## config.mk

```make
export PLATFORM = ihp-sg13g2
export DESIGN_NAME = uart_rx_fifo_flat
export DESIGN_NICKNAME = d
export VERILOG_FILES = /design/src/rtl/uart_rx_fifo_if.sv /design/src/rtl/uart_rx_fifo.sv /design/src/flat_wrapper.sv
export SDC_FILE = /design/constraint.sdc
export NUM_CORES = 1
export LEC_CHECK = 0
export BUFFER_PORTS_ARGS = -buffer_cell sg13g2_buf_2
export CAP_MARGIN = 25
export CORE_MARGIN = 17
export CORE_UTILIZATION = 61
export CTS_CLUSTER_DIAMETER = 120
export CTS_CLUSTER_SIZE = 7
export DETAILED_ROUTE_END_ITERATION = 6
export PLACE_DENSITY = 0.82
export SLEW_MARGIN = 5
export SYNTH_ARGS = -nofsm -noshare
export SYNTH_HDL_FRONTEND = slang
export SYNTH_SLANG_ARGS = --single-unit
```

## constraint.sdc

```tcl
create_clock -name clk -period 2.15 [get_ports clk]
set_input_delay 0.43 -clock clk [delete_from_list [all_inputs] [get_ports clk]]
set_output_delay 0.43 -clock clk [all_outputs]
set_load 0.03 [all_outputs]
```

## src/rtl/uart_rx_fifo_if.sv

```systemverilog
// rtl/uart_rx_fifo_if.sv - byte handshake between the UART receive FIFO and its consumer
// Purpose: carries the FIFO head byte downstream under a valid/ready handshake.
// Signals:
//   dout       - byte at the FIFO head (driven by master)
//   dout_valid - FIFO holds at least one byte (driven by master)
//   dout_ready - consumer takes dout this cycle (driven by slave)
// Modports: master = receiver/FIFO side, slave = consumer side.
interface uart_rx_fifo_if;
  logic [7:0] dout;
  logic       dout_valid;
  logic       dout_ready;

  modport master (output dout, output dout_valid, input dout_ready);
  modport slave  (input dout, input dout_valid, output dout_ready);
endinterface

```

## src/rtl/uart_rx_fifo.sv

```systemverilog
// rtl/uart_rx_fifo.sv - 8N1 UART receiver feeding a first-word-fall-through byte FIFO
// Purpose: synchronises the asynchronous serial line, decodes 8N1 frames and queues
// received bytes for a downstream consumer.
// Ports:
//   clk        - single clock, rising edge
//   reset      - synchronous active-high reset
//   uart_rxp   - asynchronous serial input, idle high
//   rx_bus     - master side of the byte handshake (dout/dout_valid/dout_ready)
//   frame_err  - one-cycle pulse when a stop bit is sampled low
//   overrun    - one-cycle pulse when a received byte is dropped on a full FIFO
//   fifo_count - number of bytes currently held
module uart_rx_fifo #(
  parameter int CLK_FREQ   = 78_750_000,
  parameter int BAUD       = 115200,
  parameter int FIFO_DEPTH = 8
) (
  input  logic                        clk,
  input  logic                        reset,
  input  logic                        uart_rxp,
  uart_rx_fifo_if.master              rx_bus,
  output logic                        frame_err,
  output logic                        overrun,
  output logic [$clog2(FIFO_DEPTH):0] fifo_count
);

  localparam int DIV = (CLK_FREQ + BAUD / 2) / BAUD;
  localparam int CW  = $clog2(DIV);
  localparam int AW  = $clog2(FIFO_DEPTH);

  // The IDLE edge that spots the falling line already spends one cycle of the
  // half-bit wait, so the START countdown is one shorter than DIV/2-1. This puts
  // the start-bit sample DIV/2 cycles after the line is first seen low at rx_s.
  localparam logic [CW-1:0] HALF_LOAD  = CW'(DIV / 2 - 2);
  localparam logic [CW-1:0] BIT_LOAD   = CW'(DIV - 1);
  localparam logic [CW-1:0] CNT_ONE    = CW'(1);
  localparam logic [AW:0]   FULL_COUNT = (AW + 1)'(FIFO_DEPTH);
  localparam logic [AW:0]   COUNT_ONE  = (AW + 1)'(1);
  localparam logic [AW-1:0] PTR_ONE    = AW'(1);

  typedef enum logic [2:0] {
    S_IDLE,
    S_START,
    S_DATA,
    S_STOP,
    S_WAIT_HIGH
  } state_t;

  logic          r_sync1;
  logic          r_rx_s;
  state_t        r_state;
  logic [CW-1:0] r_cnt;
  logic [2:0]    r_bit_idx;
  logic [7:0]    r_shift;

  logic [7:0]    r_mem [FIFO_DEPTH];
  logic [AW-1:0] r_wr_ptr;
  logic [AW-1:0] r_rd_ptr;

  logic w_valid;
  logic w_pop;
  logic w_full;
  logic w_push;
  logic w_wr_en;

  // Two-flop synchroniser; idle-high reset value keeps IDLE from seeing a false start.
  always_ff @(posedge clk) begin
    if (reset) begin
      r_sync1 <= 1'b1;
      r_rx_s  <= 1'b1;
    end else begin
      r_sync1 <= uart_rxp;
      r_rx_s  <= r_sync1;
    end
  end

  // A good stop bit pushes on the very edge it is sampled.
  assign w_push  = !reset && (r_state == S_STOP) && (r_cnt == '0) && r_rx_s;
  assign w_valid = (fifo_count != '0);
  assign w_pop   = w_valid && rx_bus.dout_ready;
  assign w_full  = (fifo_count == FULL_COUNT);
  // On a full FIFO a concurrent pop frees the slot the push needs.
  assign w_wr_en = w_push && (!w_full || w_pop);

  assign rx_bus.dout       = r_mem[r_rd_ptr];
  assign rx_bus.dout_valid = w_valid;

  always_ff @(posedge clk) begin
    if (reset) begin
      r_state   <= S_IDLE;
      r_cnt     <= '0;
      r_bit_idx <= '0;
      frame_err <= 1'b0;
    end else begin
      frame_err <= 1'b0;
      case (r_state)
        S_IDLE: begin
          if (!r_rx_s) begin
            r_cnt   <= HALF_LOAD;
            r_state <= S_START;
          end
        end
        S_START: begin
          if (r_cnt != '0) begin
            r_cnt <= r_cnt - CNT_ONE;
          end else if (r_rx_s) begin
            r_state <= S_IDLE;
          end else begin
            r_cnt     <= BIT_LOAD;
            r_bit_idx <= '0;
            r_state   <= S_DATA;
          end
        end
        S_DATA: begin
          if (r_cnt != '0) begin
            r_cnt <= r_cnt - CNT_ONE;
          end else begin
            r_shift   <= {r_rx_s, r_shift[7:1]};
            r_cnt     <= BIT_LOAD;
            r_bit_idx <= r_bit_idx + 3'd1;
            if (r_bit_idx == 3'd7) begin
              r_state <= S_STOP;
            end
          end
        end
        S_STOP: begin
          if (r_cnt != '0) begin
            r_cnt <= r_cnt - CNT_ONE;
          end else if (r_rx_s) begin
            r_state <= S_IDLE;
          end else begin
            frame_err <= 1'b1;
            r_state   <= S_WAIT_HIGH;
          end
        end
        S_WAIT_HIGH: begin
          // A held-low line (break) must not retrigger START until it recovers.
          if (r_rx_s) begin
            r_state <= S_IDLE;
          end
        end
        default: r_state <= S_IDLE;
      endcase
    end
  end

  always_ff @(posedge clk) begin
    if (w_wr_en) begin
      r_mem[r_wr_ptr] <= r_shift;
    end
  end

  always_ff @(posedge clk) begin
    if (reset) begin
      r_wr_ptr   <= '0;
      r_rd_ptr   <= '0;
      fifo_count <= '0;
      overrun    <= 1'b0;
    end else begin
      overrun <= w_push && !w_wr_en;
      if (w_wr_en) begin
        r_wr_ptr <= r_wr_ptr + PTR_ONE;
      end
      if (w_pop) begin
        r_rd_ptr <= r_rd_ptr + PTR_ONE;
      end
      if (w_wr_en && !w_pop) begin
        fifo_count <= fifo_count + COUNT_ONE;
      end else if (!w_wr_en && w_pop) begin
        fifo_count <= fifo_count - COUNT_ONE;
      end
    end
  end

endmodule
```

## src/flat_wrapper.sv

```systemverilog
// flat-port wrapper written by rule: the top's interface ports become plain ports
module uart_rx_fifo_flat 
#(
  parameter int CLK_FREQ   = 78_750_000,
  parameter int BAUD       = 115200,
  parameter int FIFO_DEPTH = 8
)
  (clk, reset, uart_rxp, frame_err, overrun, fifo_count, rx_bus_dout, rx_bus_dout_valid, rx_bus_dout_ready);
  uart_rx_fifo_if rx_bus_i ();
  input  logic clk;
  input  logic reset;
  input  logic uart_rxp;
  output logic frame_err;
  output logic overrun;
  output logic [$clog2(FIFO_DEPTH):0] fifo_count;
  output wire logic [$bits(rx_bus_i.dout)-1:0] rx_bus_dout;
  output wire logic [$bits(rx_bus_i.dout_valid)-1:0] rx_bus_dout_valid;
  input wire logic [$bits(rx_bus_i.dout_ready)-1:0] rx_bus_dout_ready;
  assign rx_bus_dout = rx_bus_i.dout;
  assign rx_bus_dout_valid = rx_bus_i.dout_valid;
  assign rx_bus_i.dout_ready = rx_bus_dout_ready;
  uart_rx_fifo #(.CLK_FREQ(CLK_FREQ), .BAUD(BAUD), .FIFO_DEPTH(FIFO_DEPTH)) u_core (.clk(clk), .reset(reset), .uart_rxp(uart_rxp), .rx_bus(rx_bus_i), .frame_err(frame_err), .overrun(overrun), .fifo_count(fifo_count));
endmodule
```

==> run metrics, run 1 <==
setup slack of the critical path after layout a little under 0.3 ns; number of rows in the core area 32; count of yosys warnings during synthesis 1; count of unique library cells instantiated by Yosys 33; wire length of the first global-routing pass 23300 µm; count of input and output buffers 18; stage delay of the slowest cell on the critical path about 0.34 ns; chain of cells forming the critical path buf_4, mux4_1, mux2_1, buf_2; endpoint class of the critical path output pin; clock tree from TritonCTS built; Reg2Reg Setup Slack approximately 0.44 ns; highest-count cells in the layout ignoring fill and taps sg13g2_dfrbpq_1, sg13g2_tiehi, sg13g2_mux2_1; final net count ~570; fraction of power spent switching nets 16.1%; Setup Slack @ Placement around 0.38 ns; final-layout fill cell count 667; CTS H-Tree Depth 4; hold worst-path end u_core.r_sync1; GR Layer Usage Metal3 a little under an eighth; logic gate share of total power under 10%; class of the most critical hold timing path primary input to flop; vias post-DR 3400; relative slew slack 86.7%; instance count of the mapped netlist 435; number of storage elements in the synthesis netlist 105; total setup buffers inserted after CTS 0; length in cells of the worst reg-to-reg path 6; Avg WL per Cell 24.1 µm; # resized after CTS 0; worst-margin pin slew 0.334 ns; core footprint 15000 µm²; Clock Latency Late Sink 0.34 ns; static power due to leakage 325 nW; height of the chip 159 µm; Mapped Area 9500 µm²; floorplan die width 159 µm; number of failing setup endpoints in the final timing report 0; reg-to-reg startpoint u_core.r_cnt[2]; post-detail-place hpwl 10100 µm; peak supply drop 4480 µV; peak clock frequency supported by timing 540 MHz; final clock skew 0.0108 ns; post-detailed-route via-to-cell ratio 5.92; cell-internal power 3.31 mW; clock transition time at the flip-flop clock pins of the worst setup and hold paths 0.04 ns; Tcrit/Tclk final 86.2%; area occupied by multi-input gates 3850 µm²; antenna viol nets, final 0; area added between synthesis and finish 12.6%; number of global-route vias before repair 3668; Ant. Diodes 0; number of remaining DRC errors 0; mean post-synth cell area around 22 µm²; startpoint kind of the worst setup timing path flop; clock tree root buffer cell sg13g2_buf_4; number of antenna violations at the first check in global routing 0; Worst R2R End u_core.r_mem[5][4]; switching pwr 0.636 mW; pins over their fanout limit 1; path type of the worst setup path flop to output pin; GRT Util Overall 7.88%; final hold violation count 0; max-slew violation total from the final report 0; fin crit period roughly 1.9 ns; deepest clock path buffer count 2; setup repair after global routing missed its margin no; n_taps 0; Starting Density a little over three fifths; total routed wirelength 13800 µm; result of the run finished with violations; total iterations of the first detailed-routing run 4; hold-critical path depth 2; Critical Path RT ~1.7 ns; main flop type after synthesis sg13g2_dfrbpq_1; MaxCap Viol Count 0; CP max-delay cell sg13g2_dfrbpq_1; total power divided by cell area 369 nW/µm²; share of post-route cells with drive strength above 1 8.19%; register share of total power 68.2%; 1st-iter DRT viols 158; violated checks max-fanout violations; die area 25200 µm²; top-level I/O count 19; sequential cell area 5140 µm²; Final GP Congestion 0.465; layer with the highest usage Metal2; global-route track usage on Metal2 between 20% and 30%; number of clock buffers inserted by TritonCTS 17; Final Total Pwr 3.95 mW; Post-CTS Hold Fix Bufs 0; Seq/Total Area, Yosys 54.2%; launch point of the worst hold path uart_rxp; grt ovf 0; endpoint arrival time on the critical path approximately 1.4 ns; total negative slack for setup checks 0 ns; global routing Metal4 resource utilization 0%; pin count of the biggest net entering global routing 17; highest fanout seen on the critical path 8; number of clock sinks roughly 110; Clock Power Share 26.1%
-- worst max path at each step --
stage,startpoint,to,cells after the start
CTS,flop,rx_bus_dout[5],4
global placement,reset,u_core.r_mem[5][0],7
floorplan,flop,rx_bus_dout[0],4
finish,flop,rx_bus_dout[4],4
global route,flop,rx_bus_dout[5],4
detailed placement,reset,u_core.r_mem[5][0],7
-- state kept, by name, indices dropped and copies added (netlist names), named ones only --
signal	count
u_core.fifo_count	4
u_core.frame_err	1
u_core.overrun	1
u_core.r_bit_idx	3
u_core.r_cnt	10
u_core.r_mem	64
u_core.r_rd_ptr	3
u_core.r_rx_s	1
u_core.r_shift	8
u_core.r_state	3
u_core.r_sync1	1
u_core.r_wr_ptr	3
-- through the flow --
| stage | hold slack [ns] | utilization, % | area (µm²) | cells |
|---|---|---|---|---|
| floorplan | 0.266 | - | 10300 | 539 |
| global placement | 0.272 | 68.3 | 10300 | 550 |
| detailed placement | 0.276 | 68.3 | 10300 | 550 |
| CTS | 0.242 | 71.1 | 10700 | 574 |
| global route | 0.232 | 71.1 | 10700 | 574 |
| finish | 0.256 | 71.1 | 10700 | 574 |
-- synthesized netlist by cell type (all sizes together) (4+ instances only) --
| cell | instances | area [µm²] |
|---|---|---|
| nor4 | 12 | 152 |
| and2 | 4 | 36.3 |
| or3 | 6 | 76.2 |
| mux2 | 83 | 1510 |
| a21oi | 25 | 227 |
| nand3b | 5 | 63.5 |
| inv | 13 | 70.8 |
| dfrbpq | 105 | 5140 |
| buf | 44 | 430 |
| nand4 | 6 | 65.3 |
| nand2 | 13 | 98.0 |
| nor2b | 7 | 63.5 |
| nor3 | 21 | 227 |
| and3 | 4 | 50.8 |
| mux4 | 16 | 610 |
| nand3 | 7 | 63.5 |
| or2 | 5 | 45.4 |
| o21ai | 15 | 136 |
| nor2 | 23 | 167 |
-- layer usage --
metal   vias up  routed length (µm)
Metal4        0                 283
Metal3       62                5890
Metal5        -                   0
Metal1     1821                   -
Metal2     1517                7650
-- power groups by stage --
stage	logic (mW)	registers (mW)	clock network, mW
global placement	0.209	2.72	0
finish	0.223	2.70	1.03
CTS	0.217	2.69	1.06
floorplan	0.183	2.72	0
global route	0.254	2.69	1.13
detailed placement	0.215	2.72	0
-- cell families after synthesis --
family	synth area share (%)
simple gates	12.4
flops	54.2
mux	22.3
buf+inv	5.27
compound gates	4.89
xor+xnor	0.917
other cells	0.0764
-- final cells by class --
| class | count | share of cell area [%] |
|---|---|---|
| flip-flops and latches | 105 | 48.1 |
| multi-input cells | 272 | 36.0 |
| tie cells | 105 | 7.12 |
| repair buffers | 55 | 4.16 |
| clock buffers | 17 | 3.66 |
| inverters | 13 | 0.661 |
| clock inverters | 7 | 0.356 |
-- critical path, delay by kind of cell (launching register included) --
family                 cells  cell delay [ns]
multiplexers               2             0.38
buffers and inverters      2             0.36
flip-flops                 1             0.34
Note: power is estimated with default switching activity, not from simulation.
==> inputs of run 2 (changes only) <==
--- a/config.mk
+++ b/config.mk
@@ -7,13 +7,14 @@
 export LEC_CHECK = 0
 export BUFFER_PORTS_ARGS = -buffer_cell sg13g2_buf_2
 export CAP_MARGIN = 25
+export CELL_PAD_IN_SITES_DETAIL_PLACEMENT = 0
+export CELL_PAD_IN_SITES_GLOBAL_PLACEMENT = 2
 export CORE_MARGIN = 17
-export CORE_UTILIZATION = 61
+export CORE_UTILIZATION = 45
 export CTS_CLUSTER_DIAMETER = 120
 export CTS_CLUSTER_SIZE = 7
 export DETAILED_ROUTE_END_ITERATION = 6
-export PLACE_DENSITY = 0.82
-export SLEW_MARGIN = 5
+export PLACE_DENSITY = 0.81
 export SYNTH_ARGS = -nofsm -noshare
 export SYNTH_HDL_FRONTEND = slang
 export SYNTH_SLANG_ARGS = --single-unit
==> run metrics, run 2 (synthesis results as in run 1) <==
result of the run finished with violations; violated checks max-fanout violations; post-detailed-route via-to-cell ratio 5.91; Tcrit/Tclk final 85.5%; total negative slack for setup checks 0 ns; worst hold slack approximately 0.29 ns; count of input and output buffers 18; final hold violation count 0; launch point of the worst hold path u_core.r_sync1; reg-to-reg startpoint u_core.r_cnt[2]; non-filler instance count after layout 574; pins over their fanout limit 1; n_taps 0; total routed wirelength 14600 µm; highest fanout seen on the critical path 7; clock tree root buffer cell sg13g2_buf_8; worst-margin pin slew around 0.36 ns; Ant. Diodes 0; fraction of power spent switching nets 16.2%; number of antenna violations at the first check in global routing 0; Avg WL per Cell 25.5 µm; highest-count cells in the layout ignoring fill and taps sg13g2_dfrbpq_1, sg13g2_tiehi, sg13g2_mux2_1; # resized after CTS 0; startpoint kind of the worst setup timing path flop; core footprint between 20000 and 25000 µm²; number of remaining DRC errors 0; vias post-DR 3394; logic gate share of total power 4.9%; post-detail-place hpwl about 11000 µm; number of rows in the core area 37; static power due to leakage ~640 nW; endpoint arrival time on the critical path 1.41 ns; total setup buffers inserted after CTS 0; Layout Utilization 54.6%; class of the most critical hold timing path flop to flop; peak clock frequency supported by timing 544 MHz; MaxCap Viol Count 0; final clock skew between 0.015 and 0.02 ns; number of global-route vias before repair around 3500; largest registers in the final layout u_core.r_mem x64, u_core.r_cnt x10, u_core.r_shift x8; Reg2Reg Setup Slack 0.35 ns; wire length of the first global-routing pass roughly 23000 µm; setup slack of the critical path after layout just over 0.3 ns; deepest clock path buffer count 2; height of the chip 179 µm; register share of total power 58.4%; 1st-iter DRT viols 185; total power divided by cell area 417 nW/µm²; floorplan die width 179 µm; pin count of the biggest net entering global routing 17; clock transition time at the flip-flop clock pins of the worst setup and hold paths 0.03 ns; Critical Path RT 1.72 ns; number of failing setup endpoints in the final timing report 0; path type of the worst setup path flop to output pin; endpoint class of the critical path output pin; Starting Density about 47%; peak supply drop 4750 µV; max-slew violation total from the final report 0; final net count 573; Final GP Congestion about 0.45; flip-flop count of the largest register after layout 64; CTS H-Tree Depth 4; GRT Util Overall 6.44%; fin crit period 1.84 ns; die area between 30000 and 40000 µm²; largest reg by FF count u_core.r_mem; grt ovf 0; number of clock buffers inserted by TritonCTS 17; Clock Latency Late Sink 0.30 ns; number of placed instances, taps included 550; share of post-route cells with drive strength above 1 approximately 8%; Setup Slack @ Placement 0.303 ns; cell-internal power between 3 and 4 mW; Post-CTS Hold Fix Bufs 0; top-level I/O count 19; antenna viol nets, final 0; total iterations of the first detailed-routing run 4; clock tree from TritonCTS built; relative slew slack 85.7%; Clock Power Share 36.7%; setup repair after global routing missed its margin no; switching pwr 0.746 mW; number of clock sinks roughly 110; area added between synthesis and finish 16.6%
==> run 2: cell types whose count changed in the layout (fill, tap and decap cells not counted) <==
| cell | delta |
|---|---|
| sg13g2_buf_16 | +16 |
| sg13g2_buf_2 | -1 |
| sg13g2_buf_4 | -2 |
| sg13g2_buf_8 | -13 |
==> run 2: final timing paths <==
kind | end | depth (start not counted)
worst min register to register | u_core.r_rx_s | 1
worst min-delay path | u_core.r_rx_s | 1
worst max-delay path | rx_bus_dout[1] | 5
worst max register to register | u_core.r_mem[7][3] | 6
==> run 2: cell type report <==
class                      count  area (µm²)
clock inverter                 7        38.1
sequential                   105        5140
timing repair buffer          55         468
clock buffer                  17         749
inverter                      13        70.8
tie                          105         762
fill                        1079        9200
multi-input combinational    272        3850
==> run 2: through the flow <==
| stage | total power, mW | cell area (µm²) |
|---|---|---|
| 6_report | 4.62 | 11100 |
| 4_1_cts | 4.65 | 11100 |
| 5_1_grt | 4.75 | 11100 |
| 3_5_place_dp | 2.95 | 10300 |
| 2_1_floorplan | 2.90 | 10300 |
| 3_3_place_gp | 2.94 | 10300 |
==> run 2: power groups by stage <==
stage	sequential [mW]	clock (mW)	combinational, mW
floorplan	2.72	0	0.183
global placement	2.72	0	0.219
detailed placement	2.72	0	0.221
CTS	2.70	1.73	0.222
global route	2.70	1.80	0.251
finish	2.70	1.69	0.225
==> run 2: metal layers <==
metal	wire, µm	GRT usage [%]
Metal5	0	0
Metal4	238	0.140
Metal3	6080	9.69
Metal2	8320	16.7
==> run 2: critical path, cell delays in order, from the launching register on <==
cell	delay, ns
sg13g2_dfrbpq_1	0.38
sg13g2_buf_8	0.19
sg13g2_buf_8	0.10
sg13g2_mux4_1	0.23
sg13g2_mux2_1	0.12
sg13g2_buf_2	0.11
==> inputs of run 3 (changes only) <==
--- a/config.mk
+++ b/config.mk
@@ -10,11 +10,11 @@
 export CELL_PAD_IN_SITES_DETAIL_PLACEMENT = 0
 export CELL_PAD_IN_SITES_GLOBAL_PLACEMENT = 2
 export CORE_MARGIN = 17
-export CORE_UTILIZATION = 45
+export CORE_UTILIZATION = 41
 export CTS_CLUSTER_DIAMETER = 120
 export CTS_CLUSTER_SIZE = 7
 export DETAILED_ROUTE_END_ITERATION = 6
-export PLACE_DENSITY = 0.81
+export PLACE_DENSITY = 0.78
 export SYNTH_ARGS = -nofsm -noshare
 export SYNTH_HDL_FRONTEND = slang
 export SYNTH_SLANG_ARGS = --single-unit
==> constraint.sdc (replaced) <==
create_clock -name clk -period 1.6 [get_ports clk]
set_input_delay 0.32 -clock clk [delete_from_list [all_inputs] [get_ports clk]]
set_output_delay 0.32 -clock clk [all_outputs]
set_load 0.03 [all_outputs]
==> run metrics, run 3 (synthesis results as in run 1) <==
1st-iter DRT viols 166; number of failing setup endpoints in the final timing report 0; number of clock sinks 105; cell family contributing the most delay on the critical path multiplexers; highest fanout seen on the critical path 8; logic gate share of total power 5.1%; number of global-route vias before repair 3574; switching pwr 1.01 mW; Tcrit/Tclk final 96.0%; register share of total power 58.4%; CP bufs+invs 2; peak clock frequency supported by timing 651 MHz; pin count of the biggest net entering global routing 17; total negative slack for setup checks 0 ns; stage delay of the slowest cell on the critical path 0.26 ns; most frequent standard cell in the layout excluding fill and tap cells sg13g2_tiehi; total power divided by cell area roughly 560 nW/µm²; MaxCap Viol Count 0; endpoint class of the critical path output pin; fin crit period 1.54 ns; flip-flop count of the largest register after layout 64; Final GP Congestion 0.461; core footprint 22400 µm²; clock tree from TritonCTS built; number of remaining DRC errors 0; class of the most critical hold timing path primary input to flop; Metal4 routed WL ~37 µm; highest-count cells in the layout ignoring fill and taps sg13g2_tiehi, sg13g2_dfrbpq_1, sg13g2_mux2_1; worst-margin pin slew approximately 0.36 ns; floorplan die width 186 µm; vias post-DR 3416; GRT Util Overall 6.12%; number of rows in the core area 39; number of clock buffers inserted by TritonCTS 17; Clock Power Share 36.6%; post-detailed-route via-to-cell ratio around 5.9; top-level I/O count 19; Critical Path RT 1.28 ns; final hold violation count 0; static power due to leakage 757 nW; area added between synthesis and finish 17.5%; height of the chip 186 µm; n_taps 0; path type of the worst setup path flop to output pin; final net count 582; Starting Density 42.5%; setup slack of the critical path after layout ~0.064 ns; result of the run finished with violations; total iterations of the first detailed-routing run 4; startpoint kind of the worst setup timing path flop; chain of cells forming the critical path buf_4, mux4_1, mux2_1, buf_2; grt ovf 0; Final Total Pwr approximately 6.2 mW; fraction of power spent switching nets 16.2%; die area approximately 35000 µm²; largest registers in the final layout u_core.r_mem x64, u_core.r_cnt x10, u_core.r_shift x8; final clock skew 0.00594 ns; clock tree root buffer cell sg13g2_buf_8; relative slew slack 85.7%; number of antenna violations at the first check in global routing 0; wire length on Metal2 8330 µm; Setup Slack @ Placement 0.0253 ns; largest reg by FF count u_core.r_mem; Avg WL per Cell between 20 and 30 µm; CTS H-Tree Depth 4; total routed wirelength 15000 µm; violated checks max-fanout violations; pins over their fanout limit 1; post-detail-place hpwl 11000 µm; CP max-delay cell sg13g2_mux4_1; max-slew violation total from the final report 0; Clock Latency Late Sink 0.30 ns; deepest clock path buffer count 2; clock transition time at the flip-flop clock pins of the worst setup and hold paths 0.03 ns; cell-internal power 5.21 mW; wire length of the first global-routing pass 23800 µm; endpoint arrival time on the critical path 1.22 ns; setup repair after global routing missed its margin no; antenna viol nets, final 0; share of post-route cells with drive strength above 1 9.61%; Ant. Diodes 0; peak supply drop 13500 µV; total length of routed Metal3 wires 6590 µm; count of input and output buffers 18
run 3: cell types whose count changed in the layout (fill, tap and decap cells not counted), sizes merged:
| cell | change |
|---|---|
| buf | +9 |
run 3: layout make-up:
cell class	count	area, µm²
clock buffers	17	749
clock inverters	7	38.1
fillers	1252	11200
inverters	13	70.8
multi-input cells	272	3850
flip-flops and latches	105	5150
tie cells	105	762
repair buffers	64	548
run 3: per-layer routing:
layer / part of all wire (%) / vias up / global-route usage (%)
Metal3: 44 / 12 / 9.76
Metal5: 0 / - / 0
Metal2: 56 / 1553 / 15.3
Metal4: 0.25 / 0 / 0
Metal1: - / 1851 / -
run 3: path summary, 6_finish.rpt:
path	cells past startpoint	endpoint	slack (ns)	from
hold / removal	2	u_core.r_sync1	0.19	uart_rxp
setup reg to reg	6	u_core.r_mem[1][7]	0.12	u_core.r_cnt[2]
setup / recovery	4	rx_bus_dout[2]	0.06	flop
hold reg to reg	1	u_core.r_rx_s	0.29	u_core.r_sync1
run 3: worst register-to-register path: cells and delay by family, from the launching register on:
kind	cells	stage delay [ns]
simple gates	4	0.79
buf+inv	1	0.17
flops	1	0.21
mux	1	0.18
run 3: power by group through the flow:
| stage | clock (mW) | sequential [mW] | combinational (mW) |
|---|---|---|---|
| floorplan | 0 | 3.65 | 0.246 |
| global placement | 0 | 3.66 | 0.308 |
| detailed placement | 0 | 3.66 | 0.309 |
| CTS | 2.32 | 3.63 | 0.310 |
| global route | 2.41 | 3.63 | 0.353 |
| finish | 2.27 | 3.63 | 0.316 |
run 3: metrics by stage:
stage	cells	instance area, µm²	utilization, %	hold slack, ns
2_1_floorplan	539	10300	-	0.266
4_1_cts	581	11100	49.8	0.177
6_report	583	11200	49.9	0.187
3_3_place_gp	557	10300	46.2	0.277
5_1_grt	583	11200	49.9	0.172
3_5_place_dp	557	10300	46.2	0.283
run 3: timing repair:
action                                  CTS  global route
setup buffers                             0             2
resized for setup                         1             5
pin swaps                                 0             4
hold buffers                              0             0
endpoints found under the setup margin    1            24
